$ cat config.mk
export PLATFORM = ihp-sg13g2
export DESIGN_NAME = am2909_next_addr_ctrl
export DESIGN_NICKNAME = d
export VERILOG_FILES = /design/src/rtl/am2909_next_addr_ctrl.sv
export SDC_FILE = /design/constraint.sdc
export NUM_CORES = 1
export LEC_CHECK = 0
export BUFFER_PORTS_ARGS = -buffer_cell sg13g2_buf_4
export CAP_MARGIN = 30
export CORE_AREA = 20 20 95 98
export DETAILED_ROUTE_END_ITERATION = 16
export DIE_AREA = 0 0 115 118
export HOLD_SLACK_MARGIN = 0.03
export SLEW_MARGIN = 20
export SYNTH_ARGS = -nofsm -noshare
export SYNTH_HDL_FRONTEND = slang
export SYNTH_SLANG_ARGS = --single-unit
$ cat constraint.sdc
create_clock -name clock -period 2.5 [get_ports clock]
set_input_delay 0.75 -clock clock [delete_from_list [all_inputs] [get_ports clock]]
set_output_delay 0.75 -clock clock [all_outputs]
set_load 0.02 [all_outputs]
$ cat src/rtl/am2909_next_addr_ctrl.sv
// Next-address controller for cascaded Am2909 slices: opcode/condition decode, loop counter, stack depth.
// Latency: control outputs combinational in the same cycle; counter, depth and flags update on the clock edge.
// Backpressure: hold=1 idles the slices (PC recirculates) and freezes all state. Optional MSEQ_STACK_GUARD_EN.
module am2909_next_addr_ctrl #(
    parameter int CNT_W       = 12,
    parameter int STACK_DEPTH = 4
) (
    input  logic             clock,
    input  logic             reset_n,
    input  logic [3:0]       instr,
    input  logic             cc,
    input  logic             cc_en,
    input  logic             hold,
    input  logic [CNT_W-1:0] d_count,
    output logic             s1,
    output logic             s0,
    output logic             zero,
    output logic             cin,
    output logic             re,
    output logic             fe,
    output logic             pup,
    output logic             cnt_zero,
    output logic             stk_full,
    output logic             stk_empty,
    output logic [1:0]       stk_err
);

`ifdef MSEQ_STACK_GUARD_EN
    localparam int DW = $clog2(STACK_DEPTH + 1);
`else
    // Depth mirrors the 2909 pointer, which wraps modulo the stack depth.
    localparam int DW = $clog2(STACK_DEPTH);
`endif

    localparam logic [1:0] SRC_PC  = 2'b00;
    localparam logic [1:0] SRC_AR  = 2'b01;
    localparam logic [1:0] SRC_STK = 2'b10;
    localparam logic [1:0] SRC_D   = 2'b11;

    logic [CNT_W-1:0] cnt;
    logic [DW-1:0]    depth;
    logic             pass;
    logic             cnt_nz;
    logic [1:0]       op_src;
    logic             op_zero;
    logic             op_re;
    logic             push_req;
    logic             pop_req;
    logic             push_ok;
    logic             pop_ok;
    logic             dec;
    logic             load;
    logic             clr_depth;

    always_comb begin
        pass      = !cc_en | cc;
        cnt_nz    = (cnt != '0);
        op_src    = SRC_PC;
        op_zero   = 1'b1;
        op_re     = 1'b1;
        push_req  = 1'b0;
        pop_req   = 1'b0;
        dec       = 1'b0;
        load      = 1'b0;
        clr_depth = 1'b0;
        case (instr)
            4'd0: begin
                op_zero   = 1'b0;
                clr_depth = 1'b1;
            end
            4'd1: if (pass) begin
                op_src   = SRC_D;
                push_req = 1'b1;
            end
            4'd2: op_src = SRC_D;
            4'd3: if (pass) op_src = SRC_D;
            4'd4: begin
                push_req = 1'b1;
                load     = pass;
            end
            4'd5: begin
                push_req = 1'b1;
                op_src   = pass ? SRC_D : SRC_AR;
            end
            4'd6: if (pass) op_src = SRC_D;
            4'd7: op_src = pass ? SRC_D : SRC_AR;
            4'd8: if (cnt_nz) begin
                op_src = SRC_STK;
                dec    = 1'b1;
            end else begin
                pop_req = 1'b1;
            end
            4'd9: if (cnt_nz) begin
                op_src = SRC_D;
                dec    = 1'b1;
            end
            4'd10: if (pass) begin
                op_src  = SRC_STK;
                pop_req = 1'b1;
            end
            4'd11: if (pass) begin
                op_src  = SRC_D;
                pop_req = 1'b1;
            end
            4'd12: begin
                load  = 1'b1;
                op_re = 1'b0;
            end
            4'd13: if (pass) pop_req = 1'b1;
                   else      op_src  = SRC_STK;
            4'd14: op_src = SRC_PC;
            4'd15: if (pass) begin
                pop_req = 1'b1;
            end else if (cnt_nz) begin
                op_src = SRC_STK;
                dec    = 1'b1;
            end else begin
                op_src  = SRC_D;
                pop_req = 1'b1;
            end
            default: op_src = SRC_PC;
        endcase
    end

`ifdef MSEQ_STACK_GUARD_EN
    logic       full;
    logic       empty;
    logic       ovf;
    logic       unf;
    logic [1:0] err;

    assign full    = (depth == DW'(STACK_DEPTH));
    assign empty   = (depth == '0);
    // Suppressed stack ops leave the source selection untouched.
    assign ovf     = push_req & full;
    assign unf     = pop_req & empty;
    assign push_ok = push_req & !full;
    assign pop_ok  = pop_req & !empty;

    assign stk_full  = full;
    assign stk_empty = empty;
    assign stk_err   = err;

    always_ff @(posedge clock) begin
        if (!reset_n) begin
            err <= 2'b00;
        end else if (!hold) begin
            err <= err | {ovf, unf};
        end
    end
`else
    assign push_ok   = push_req;
    assign pop_ok    = pop_req;
    assign stk_full  = 1'b0;
    assign stk_empty = 1'b0;
    assign stk_err   = 2'b00;
`endif

    assign cnt_zero = !cnt_nz;

    always_comb begin
        if (!reset_n) begin
            {s1, s0} = SRC_PC;
            zero     = 1'b0;
            cin      = 1'b0;
            re       = 1'b1;
            fe       = 1'b1;
            pup      = 1'b0;
        end else if (hold) begin
            {s1, s0} = SRC_PC;
            zero     = 1'b1;
            cin      = 1'b0;
            re       = 1'b1;
            fe       = 1'b1;
            pup      = 1'b0;
        end else begin
            {s1, s0} = op_src;
            zero     = op_zero;
            cin      = 1'b1;
            re       = op_re;
            fe       = !(push_ok | pop_ok);
            pup      = push_ok;
        end
    end

    always_ff @(posedge clock) begin
        if (!reset_n) begin
            cnt   <= '0;
            depth <= '0;
        end else if (!hold) begin
            if (load) begin
                cnt <= d_count;
            end else if (dec && cnt_nz) begin
                cnt <= cnt - CNT_W'(1);
            end
            if (clr_depth) begin
                depth <= '0;
            end else if (push_ok) begin
                depth <= depth + DW'(1);
            end else if (pop_ok) begin
                depth <= depth - DW'(1);
            end
        end
    end

endmodule

======== Word-level counts from Yosys, hierarchy flattened ========
Index checks and enable logic that the tools add are counted.
word-level totals
  register bits after elaboration ......... 12
  input port bits ......................... 21
  output and inout port bits .............. 12
  word-level logic and storage cells ...... 68
operators by class
  add/sub/neg operators ................... 1
  equal/unequal tests ..................... 14
  mux-type cells .......................... 36
  bitwise operators ....................... 3
  reductions and logical operators ........ 13
operators with widths
  operator                 count
  $eq A4 B4 Y1 const B     7
  $mux W12                 2
  $mux W1                  22
  $eq A4 B3 Y1 const B     4
  $pmux W2 S8              1
  $mux W2                  7
  $reduce_bool A12 Y1      1
  $sub A12 B1 Y12 const B  1
  $eq A4 B2 Y1 const B     2
  $pmux W1 S2              3
  $reduce_or A2 Y1         3
  $eq A4 B1 Y1 const B     1
  $logic_not A4 Y1         1
  $reduce_or A4 Y1         1
  $logic_not A1 Y1         3
  $pmux W1 S3              1
  $reduce_or A3 Y1         1
  $or A1 B1 Y1             2
  $reduce_and A2 Y1        1
  $reduce_bool A2 Y1       1
  $logic_and A1 B1 Y1      1
  $not A1 Y1               1

======== Depth between registers and ports, before layout ========
Gate-level depths: netlist of run 1.
  depth after elaboration ................. 8
  mapped depth ............................ 8
  mapped depth without buffers ............ 7

======== Least setup slack after synthesis of run 1 ========
Ideal clock, no wire load.
  path type ............................... input port to output port
  start ................................... in hold
  end ..................................... out fe
  data arrival time ....................... 1.625 ns
  data required time ...................... 1.750 ns
  path slack .............................. 0.125 ns
  stages on the path ...................... 5
  cell sequence ........................... buf_4 inv_1 nand2_1 nor4_1 nor3_1
on the way
  cells in the longest elaborated chain, start to end .. 2
RTL lines
  what                line  source
  start: declaration  13    input logic hold,
  $mux W1             169   end else if (hold) begin
  $mux W1             162   if (!reset_n) begin
  end: declaration    20    output logic fe,
Every way passes these cells.

======== Worst setup path after layout of run 1 ========
  start ................................... in cc
  end ..................................... out s1
on the way
  cells in the longest elaborated chain, start to end .. 5
  elaborated cells between the ends (all ways) .. 9
RTL lines
  what                        line  source
  start: declaration          11    input logic cc,
  $or A1 B1 Y1 (*)            56    pass = !cc_en | cc;
  $mux W2 (on tied branches)  -
  $pmux W2 S8 (*)             66    case (instr)
  $mux W1 (*)                 169
  $mux W1 (*)                 162
  end: declaration            15    output logic s1,
Every way passes the cells marked *; elsewhere a longest branch is shown, timed or not.

==> metrics.md, run 1 <==
| Metric | Value |
|---|---|
| Crit path max-delay family | `simple AND/OR/NAND/NOR gates` |
| Post-CTS Setup Bufs | `0` |
| First-pass DRT Iterations | `4` |
| Worst Setup Path Type | `primary input to output pin` |
| Period utilisation layout | `90.7%` |
| RSZ-0062 raised after global routing | `no` |
| Largest net degree at the start of global routing | `9` |
| CTS tree | `built` |
| Max reg flops | `12` |
| Routed len/inst | `22.4 um` |
| LEAKAGE | `0.187 uW` |
| Post-Syn Area | `0.00207 mm2` |
| Maximum clock frequency | `441 MHz` |
| First-pass GRT wire length | `7410 um` |
| Synthesis-to-finish area growth | `24.0%` |
| Fin crit period | `2.27 ns` |
| Worst path slowest cell | `nand2b_1` |
| Via count | `1287` |
| Actual slew at the worst max-slew pin | `0.297 ns` |
| GR Util Metal3 | `7.71%` |
| Routability Congestion | `0.547` |
| GR Util Metal4 | `0.310%` |
| Ports | `33` |
| Initial Util | `38.7%` |
| Hold-fix buffers at CTS | `0` |
| Max FO, Critical Path | `8` |
| Detailed Route WL | `4660 um` |
| Worst-Skew Late Latency | `0.17 ns` |
| Worst stage delay on the critical path | `0.20 ns` |
| Setup-failing EPs final | `0` |
| Max Transition Viols Final | `0` |
| Status | `finished clean` |
| WP data required | `1.75 ns` |
| Post-synthesis cell count | `165` |
| Post-detail-place hpwl | `3930 um` |
| Final Cell Area | `0.00256 mm2` |
| Initial antenna violation count | `0` |
| Root Driver | `buf_4` |
| CP cell instances | `buf_4 > nand2b_1 > or2_1 > o21ai_1 > a221oi_1 > nor2_1 > buf_4` |
| Antenna-violating nets left | `0` |
| Layout net count | `231` |
| H-tree Lvls | `1` |
| Register bit total from synthesis | `12` |
| Via-to-Cell Ratio | `6.19` |
| Cell mode on critical path | `buf_4` |
| IO Port Bufs | `28` |
| Final TNS setup | `0 ns` |
| Post-Route Hold Slack | `0.307 ns` |
| RR Startpoint | `cnt[3]$_SDFFE_PN0P_` |
| Clock slew at reported path FFs | `0.04 ns` |
| DIE HEIGHT | `118 um` |
| Well Taps | `0` |
| Hold Startpoint | `cnt[9]$_SDFFE_PN0P_` |
| Mapped Avg Cell Area | `12.5 um2` |
| Final core occ | `47.9%` |
| Startpoint Class | `primary input` |
| CTS max path bufs | `2` |
| Sequential-to-total area share from yosys stat | `28.4%` |
| Max_cap viols | `0` |
| Total placed instance area | `0.00252 mm2` |
| Gr usage total | `4.92%` |
| Most Crowded Layer GR | `Metal2` |
| Slew HR | `88.2%` |
| CP arrival | `1.52 ns` |
| Total die area | `0.0136 mm2` |
| Metal2 Use GR | `12.1%` |
| TritonCTS Sinks | `12` |
| Die width | `115 um` |
| DRT iter0 DRCs | `92` |
| CTS Buf Count | `3` |
| Max-fanout violation count | `0` |
| Peak VDD IR | `0.00131 V` |
| CP Buf/Inv Count | `2` |
| HP Class | `flop to flop` |
| Distinct cells, synth | `34` |
| Antenna cells | `0` |
| Overall Power | `584 uW` |
| Setup crit start | `cc` |
| # resized after CTS | `0` |
| Total grt overflow | `0` |
| YS warnings | `1` |
| Top flop regs | `cnt x12` |
| Worst Setup End Kind | `output pin` |
| Fraction of layout instances using a drive strength above 1 | `19.7%` |
| Total core area | `0.00534 mm2` |
| Vias in the first global route | `1240` |
| Number of remaining DRC errors | `0` |
| Power density over cell area | `228 mW/mm2` |
| Clock skew | `0.00101 ns` |
| Fin. Hold Viols | `0` |
| Most flop-heavy register | `cnt` |
| Core Rows | `19` |
[power by group]
part           switching [uW]  internal, uW  total [uW]
Sequential               10.5           280         291
Clock                    41.6          44.2        85.9
Combinational             116          92.3         208
Total                     168           417         584
[synthesized netlist by cell type]
| master | n | area share (%) |
|---|---|---|
| o21ai_1 | 20 | 8.8 |
| nor2_1 | 16 | 5.6 |
| a21oi_1 | 14 | 6.1 |
| dfrbpq_1 | 12 | 28 |
| nand2_1 | 12 | 4.2 |
| nor3_1 | 12 | 5.3 |
| nand3_1 | 10 | 4.4 |
| buf_1 | 6 | 2.1 |
| inv_1 | 6 | 1.6 |
| a221oi_1 | 5 | 3.5 |
| nand2b_1 | 5 | 2.2 |
| nor2b_1 | 5 | 2.2 |
| nor4_1 | 5 | 2.6 |
| or2_1 | 4 | 1.8 |
| and2_1 | 3 | 1.3 |
| buf_4 | 3 | 2.1 |
| or3_1 | 3 | 1.8 |
| a21o_1 | 2 | 1.2 |
| a22oi_1 | 2 | 1.0 |
| and3_1 | 2 | 1.2 |
| buf_2 | 2 | 0.88 |
| nand3b_1 | 2 | 1.2 |
| nor4_2 | 2 | 2.1 |
| or4_2 | 2 | 1.6 |
| a21oi_2 | 1 | 0.70 |
| and2_2 | 1 | 0.53 |
| buf_8 | 1 | 1.1 |
| inv_4 | 1 | 0.53 |
| mux2_2 | 1 | 0.97 |
| nand4_1 | 1 | 0.53 |
| nor3_2 | 1 | 0.79 |
| or3_2 | 1 | 0.70 |
| tiehi | 1 | 0.35 |
| tielo | 1 | 0.35 |
[area by class of cell]
cell class	instances	area (um2)
Fill cell	334	2780
Inverter	7	43.5
Sequential cell	12	588
Clock buffer	3	43.5
Tie cell	16	116
Multi-Input combinational cell	132	1290
Timing Repair Buffer	38	479
[kinds of logic (layout without fill, tap and decap cells)]
logic type             count (synthesis)  count (layout)  synth area share, %
muxes                                  1               1                0.966
buffers and inverters                 19              48                 8.34
other                                  2              16                0.702
and+or+nand+nor                       87              87                 40.1
AOI/OAI and AO/OA                     44              44                 21.4
DFF                                   12              12                 28.4
[worst reg2reg max path, stage delays in order, from the launching register on]
cell      delay [ns]
dfrbpq_1        0.24
nor4_2          0.25
nand3_1         0.32
nand3_1         0.26
or3_1           0.14
nand3_1         0.08
o21ai_1         0.06
[metal layers]
metal / share of wire (%) / up-vias / wire (um)
Metal3: 44 / 49 / 2060
Metal2: 50 / 566 / 2320
Metal1: - / 670 / -
Metal4: 5.8 / 2 / 271
Metal5: 0.11 / - / 5
[layout by cell type (no fill, tap or decap), types with 2 or more instances in the layout]
cell type,instances
dfrbpq_1,12
a22oi_1,2
a21o_1,2
buf_4,31
nand3b_1,2
a221oi_1,5
tiehi,12
o21ai_1,20
a21oi_1,14
or2_1,4
nand3_1,10
nor2b_1,5
nor3_1,12
buf_1,10
and2_1,3
nand2_1,12
tielo,4
nor4_1,5
and3_1,2
nor2_1,16
nor4_2,2
or4_2,2
or3_1,3
inv_1,6
nand2b_1,5
[metrics by stage]
step,cells,setup slack (ns)
final,208,0.232
after global routing,208,0.182
after CTS,208,0.249
after detailed placement,205,0.251
after global placement,205,0.286
after floorplan,179,0.125
[path summary, 6_finish.rpt]
kind	endpoint	slack, ns	cells after the start
setup reg to reg	cnt[10]$_SDFFE_PN0P_	1.01	6
hold / removal	cnt[9]$_SDFFE_PN0P_	0.31	2
hold reg to reg	cnt[9]$_SDFFE_PN0P_	0.31	2
setup / recovery	s1	0.23	7
Power figures use the tool's default switching activity.
==> inputs of run 2 (changes only) <==
--- a/config.mk
+++ b/config.mk
@@ -7,11 +7,11 @@
 export LEC_CHECK = 0
 export BUFFER_PORTS_ARGS = -buffer_cell sg13g2_buf_4
 export CAP_MARGIN = 30
-export CORE_AREA = 20 20 95 98
+export CORE_AREA = 20 20 98 101
 export DETAILED_ROUTE_END_ITERATION = 16
-export DIE_AREA = 0 0 115 118
+export DIE_AREA = 0 0 118 121
 export HOLD_SLACK_MARGIN = 0.03
-export SLEW_MARGIN = 20
+export SLEW_MARGIN = 10
 export SYNTH_ARGS = -nofsm -noshare
 export SYNTH_HDL_FRONTEND = slang
 export SYNTH_SLANG_ARGS = --single-unit
==> run 2 against run 1 <==
Compared with the run above:
- sequential share of layout area barely moved
- count of clock-buffer cells in the layout did not move
- combinational power barely moved
- setup slack got worse by 0.036 ns
- routed wire length fell by 2.7%
- maximum frequency fell by 1.6%
- sequential cell count did not move
- utilization fell by 4.5 points
- largest cell class unchanged
==> metrics.md, run 2 (synthesis gave the netlist of run 1 again) <==
| Metric | Value |
|---|---|
| Detailed Route WL | `4540 um (-2.7%)` |
| Max reg flops | `12 (unchanged)` |
| Worst R2R Path Depth | `6 (unchanged)` |
| HP Class | `flop to flop` |
| Setup-failing EPs final | `0 (unchanged)` |
| Post-detail-place hpwl | `3780 um (-3.8%)` |
| Antenna cells | `0 (unchanged)` |
| Startpoint Class | `primary input` |
| Area occupied by multi-input gates | `0.00129 mm2 (unchanged)` |
| Fin crit period | `2.30 ns (+0.0362 ns)` |
| Most flop-heavy register | `cnt` |
| Slew HR | `87.4% (-0.81 points)` |
| RR Startpoint | `cnt[3]$_SDFFE_PN0P_` |
| Total die area | `0.0143 mm2 (+5.2%)` |
| CTS max path bufs | `2 (unchanged)` |
| Antenna-violating nets left | `0 (unchanged)` |
| Status | `finished clean` |
| Metal2 Use GR | `11.1% (-0.97 points)` |
| R2r endpoint | `cnt[10]$_SDFFE_PN0P_` |
| Power density over cell area | `229 mW/mm2 (+0.37%)` |
| CTS Buf Count | `3 (unchanged)` |
| Commonest cells after routing, fill and taps aside | `31 x buf_4, 20 x o21ai_1, 16 x nor2_1` |
| Register area | `588 um2 (unchanged)` |
| Fin. Hold Viols | `0 (unchanged)` |
| Initial Util | `35.2% (-3.5 points)` |
| Clock skew | `0.000416 ns (-0.000596 ns)` |
| Synthesis-to-finish area growth | `23.7%` |
| Routability Congestion | `0.501 (-8.4%)` |
| Largest net degree at the start of global routing | `9 (unchanged)` |
| Post-CTS Setup Bufs | `0 (unchanged)` |
| Total core area | `0.00588 mm2 (+10%)` |
| Ports | `33 (unchanged)` |
| # resized after CTS | `0 (unchanged)` |
| TritonCTS Sinks | `12 (unchanged)` |
| Hold Startpoint | `cnt[11]$_SDFFE_PN0P_` |
| Core Rows | `20 (+1)` |
| Top flop regs | `cnt x12` |
| Most Crowded Layer GR | `Metal2` |
| Commonest non-fill, non-tap cell in the layout | `buf_4` |
| Number of remaining DRC errors | `0 (unchanged)` |
| DRT iter0 DRCs | `69 (-25%)` |
| CP arrival | `1.55 ns (+0.03 ns)` |
| Fraction of layout instances using a drive strength above 1 | `20.3% (+0.58 points)` |
| DR WL Metal4 | `80 um (-70%)` |
| Gr usage total | `4.65% (-0.27 points)` |
| IO Port Bufs | `28 (unchanged)` |
| Final setup margin | `0.196 ns (-0.0362 ns)` |
| Maximum clock frequency | `434 MHz (-1.6%)` |
| Actual slew at the worst max-slew pin | `0.317 ns (+0.0203 ns)` |
| Reg2reg setup slack | `1.04 ns (+0.03 ns)` |
| Root Driver | `buf_4` |
| Worst Setup Path Type | `primary input to output pin` |
| Max FO, Critical Path | `7 (-1)` |
| Via count | `1261 (-2.0%)` |
| Max-fanout violation count | `0 (unchanged)` |
| Hold Path End | `cnt[11]$_SDFFE_PN0P_` |
| Period utilisation layout | `92.2% (+1.4 points)` |
| Place WS | `0.202 ns (-0.0490 ns)` |
| Layout net count | `230 (-0.43%)` |
| Max_cap viols | `0 (unchanged)` |
| Via-to-Cell Ratio | `6.09 (-1.5%)` |
| Metal3 wire length | `2160 um (+4.7%)` |
| Final TNS setup | `0 ns (unchanged)` |
| First-pass GRT wire length | `7600 um (+2.5%)` |
| DIE HEIGHT | `121 um (+2.5%)` |
| Worst-Skew Late Latency | `0.17 ns (about the same)` |
| Initial antenna violation count | `0 (unchanged)` |
| Fill count | `386 (+16%)` |
| GR Util Metal4 | `0% (-0.31 points)` |
| WL Metal2 | `2280 um (-1.8%)` |
| Clock slew at reported path FFs | `0.05 ns (about the same)` |
| Vias in the first global route | `1271 (+2.5%)` |
| WP data required | `1.75 ns (about the same)` |
| Hold-fix buffers at CTS | `0 (unchanged)` |
| CTS tree | `built` |
| GR Util Metal3 | `7.91% (+0.20 points)` |
| Die width | `118 um (+2.6%)` |
| H-tree Lvls | `1 (unchanged)` |
| Total grt overflow | `0 (unchanged)` |
| Routed len/inst | `21.9 um (-2.2%)` |
| Worst Setup End Kind | `output pin` |
| Max Transition Viols Final | `0 (unchanged)` |
| First-pass DRT Iterations | `4 (unchanged)` |
| Hold path depth | `2 (unchanged)` |
| LEAKAGE | `0.218 uW (+17%)` |
| Well Taps | `0 (unchanged)` |
| RSZ-0062 raised after global routing | `no` |
| Peak VDD IR | `0.00110 V (-16%)` |
==> run 2: changes by cell type in the layout (fill, tap and decap cells not counted) <==
cell	delta
buf_1	-2
buf_2	+1
==> run 2: worst max path at each step <==
| stage | startpoint | end | slack, ns | cells past startpoint |
|---|---|---|---|---|
| final | hold | fe | 0.20 | 8 |
| after CTS | hold | fe | 0.20 | 8 |
| after detailed placement | hold | fe | 0.20 | 8 |
| after global routing | hold | fe | 0.09 | 8 |
| after global placement | hold | fe | 0.24 | 8 |
| after floorplan | hold | fe | 0.13 | 5 |
==> run 2: per-layer routing <==
metal | up-vias | share of wire (%)
Metal2 | 565 | 50
Metal5 | - | 0.31
Metal3 | 24 | 48
Metal4 | 2 | 1.8
Metal1 | 670 | -
==> run 2: critical path, stage by stage <==
cell and delay [ns]:
buf_4 0.06, inv_1 0.10, nand2_1 0.16, inv_1 0.10, nand2_1 0.10, nor3_1 0.12, nor3_1 0.06, buf_4 0.10
==> run 2: final cells by class <==
cell class	instances	share of cell area, %
Multi-Input combinational cell	132	50.5
Sequential cell	12	23.0
Timing Repair Buffer	37	18.5
Tie cell	16	4.54
Clock buffer	3	1.70
Inverter	7	1.70
==> run 2: stage by stage <==
step	total power [uW]	hold WS, ns	instances	util [%]	area [um2]
finish	585	0.300	207	43.5	2560
detailed placement	502	0.294	204	42.7	2510
global route	621	0.327	207	43.5	2560
global placement	501	0.294	204	42.7	2510
CTS	587	0.308	207	43.5	2560
floorplan	440	0.272	179	-	2170
==> run 2: power by group <==
part | total, uW | internal, uW | switching (uW)
Sequential | 291 | 280 | 10.7
Combinational | 209 | 92.2 | 117
Clock | 85.8 | 44.2 | 41.4
Total | 585 | 416 | 169
==> inputs of run 3 (changes only) <==
--- a/config.mk
+++ b/config.mk
@@ -6,7 +6,6 @@
 export NUM_CORES = 1
 export LEC_CHECK = 0
 export BUFFER_PORTS_ARGS = -buffer_cell sg13g2_buf_4
-export CAP_MARGIN = 30
 export CORE_AREA = 20 20 98 101
 export DETAILED_ROUTE_END_ITERATION = 16
 export DIE_AREA = 0 0 118 121
==> constraint.sdc (replaced) <==
create_clock -name clock -period 1.92 [get_ports clock]
set_input_delay 0.576 -clock clock [delete_from_list [all_inputs] [get_ports clock]]
set_output_delay 0.576 -clock clock [all_outputs]
set_load 0.02 [all_outputs]
==> run 3 against run 2 <==
Compared with the run above:
- clock power up 31%
- setup slack got worse by 0.12 ns
- clock skew rose by 0.0052 ns
- utilization up 2.2 points
- sequential cell count unchanged
- first-iteration DRC count decreased by 30%
- non-clock buffer count rose by 13
- worst hold slack gained 0.015 ns
- largest cell class unchanged
==> metrics.md, run 3 (synthesis gave the netlist of run 1 again) <==
| Metric | Value |
|---|---|
| Status | `finished clean` |
| Total die area | `0.0143 mm2 (unchanged)` |
| Clock skew | `0.00564 ns (+0.00523 ns)` |
| Largest net degree at the start of global routing | `9 (unchanged)` |
| Max FO, Critical Path | `7 (unchanged)` |
| Post-detail-place hpwl | `4010 um (+5.9%)` |
| CTS Buf Count | `3 (unchanged)` |
| Fin. Hold Viols | `0 (unchanged)` |
| R2r endpoint | `cnt[10]$_SDFFE_PN0P_` |
| Detailed Route WL | `4840 um (+6.7%)` |
| Actual slew at the worst max-slew pin | `0.254 ns (-0.0630 ns)` |
| Well Taps | `0 (unchanged)` |
| Layout net count | `243 (+5.7%)` |
| WP data required | `1.34 ns (-0.41 ns)` |
| Setup-failing EPs final | `0 (unchanged)` |
| Most flop-heavy register | `cnt` |
| LEAKAGE | `0.209 uW (-4.1%)` |
| Maximum clock frequency | `542 MHz` |
| Final TNS setup | `0 ns (unchanged)` |
| Register area | `590 um2 (+0.31%)` |
| Initial antenna violation count | `0 (unchanged)` |
| Peak VDD IR | `0.00128 V (+17%)` |
| Die width | `118 um (unchanged)` |
| Via-to-Cell Ratio | `5.82 (-4.5%)` |
| Power density over cell area | `291 mW/mm2 (+27%)` |
| Antenna cells | `0 (unchanged)` |
| Root Driver | `buf_4` |
| Hold Startpoint | `cnt[11]$_SDFFE_PN0P_` |
| Fin crit period | `1.85 ns` |
| Routability Congestion | `0.498 (-0.48%)` |
| First-pass DRT Iterations | `4 (unchanged)` |
| H-tree Lvls | `1 (unchanged)` |
| Placed insts | `216 (+5.9%)` |
| CTS max path bufs | `2 (unchanged)` |
| DIE HEIGHT | `121 um (unchanged)` |
| Initial Util | `35.2% (unchanged)` |
| Area occupied by multi-input gates | `0.00132 mm2 (+1.8%)` |
| Number of remaining DRC errors | `0 (unchanged)` |
| Post-Route Hold Slack | `0.315 ns (+0.0153 ns)` |
| Worst R2R Path Depth | `8 (+2)` |
| Synthesis-to-finish area growth | `30.0%` |
| Top flop regs | `cnt x12` |
| HP Class | `flop to flop` |
| Total core area | `0.00588 mm2 (unchanged)` |
| Vias in the first global route | `1371 (+7.9%)` |
| Fraction of layout instances using a drive strength above 1 | `22.7% (+2.4 points)` |
| Ports | `33 (unchanged)` |
| Period utilisation layout | `96.1%` |
| Worst Setup End Kind | `output pin` |
| IO Port Bufs | `28 (unchanged)` |
| Max reg flops | `12 (unchanged)` |
| Clock slew at reported path FFs | `0.04 ns (about the same)` |
| First-pass GRT wire length | `8110 um (+6.7%)` |
| RSZ-0062 raised after global routing | `no` |
| Core Rows | `20 (unchanged)` |
| Total grt overflow | `0 (unchanged)` |
| Overall Power | `781 uW (+33%)` |
| CP arrival | `1.27 ns (-0.28 ns)` |
| Layout Cells excl Fill | `220 (+6.3%)` |
| Hold-fix buffers at CTS | `0 (unchanged)` |
| Max-fanout violation count | `0 (unchanged)` |
| Antenna-violating nets left | `0 (unchanged)` |
| Slew HR | `89.9% (+2.5 points)` |
| Startpoint Class | `primary input` |
| Max_cap viols | `0 (unchanged)` |
| Gr usage total | `4.93% (+0.28 points)` |
| DRT iter0 DRCs | `48 (-30%)` |
| Via count | `1280 (+1.5%)` |
| Fill count | `383 (-0.78%)` |
| CTS tree | `built` |
| Worst Setup Path Type | `primary input to output pin` |
| Commonest non-fill, non-tap cell in the layout | `buf_4` |
| Routed len/inst | `22.0 um (+0.36%)` |
| Hold Path End | `cnt[11]$_SDFFE_PN0P_` |
| TritonCTS Sinks | `12 (unchanged)` |
| Hold path depth | `2 (unchanged)` |
| Commonest cells after routing, fill and taps aside | `32 x buf_4, 20 x o21ai_1, 19 x buf_1` |
| Max Transition Viols Final | `0 (unchanged)` |
| Worst-Skew Late Latency | `0.17 ns (about the same)` |
| RR Startpoint | `cnt[1]$_SDFFE_PN0P_` |
| Reg2reg setup slack | `0.65 ns (-0.39 ns)` |
-- run 3: layout make-up --
type | count | area share [%]
clock buffer | 3 | 1.62
inverter | 7 | 1.69
multi-input combinational | 132 | 49.0
sequential | 12 | 21.9
tie | 16 | 4.32
timing repair buffer | 50 | 21.5
-- run 3: power by group --
group	total [uW]	internal, uW	switching [uW]
registers	378	365	13.3
clock network	112	57.6	53.8
logic	291	133	158
total	781	556	225
-- run 3: routing by layer --
metal / global-route usage (%) / wire length [um]
Metal2: 12.2 / 2410
Metal3: 8.13 / 2320
Metal4: 0 / 107
Metal5: 0 / 0
-- run 3: how the worst max path moves through the flow --
stage	start	slack (ns)	cells after the start	endpoint
after floorplan	hold	0.03	7	fe
after global placement	cc_en	0.05	8	s1
after detailed placement	cc	0.05	7	s1
after CTS	cc	0.05	7	s1
after global routing	cnt[1]$_SDFFE_PN0P_	0.001	8	fe
final	instr[1]	0.07	7	s1
-- run 3: what timing repair did --
action	in CTS	in global routing
setup buffers	0	1
setup endpoints to repair	0	3
resized for setup	0	6
-- run 3: through the flow --
stage	utilization [%]	worst slack, ns	area, um2
after floorplan	-	0.0300	2180
after global placement	44.5	0.0531	2620
after detailed placement	44.5	0.0529	2620
after CTS	45.3	0.0462	2660
after global routing	45.7	0.00142	2690
final	45.7	0.0746	2690
-- run 3: critical path, cell delays in order --
cell      delay (ns)
buf_4           0.07
buf_1           0.12
or2_1           0.14
o21ai_1         0.09
a221oi_1        0.08
nor2_1          0.07
buf_4           0.11
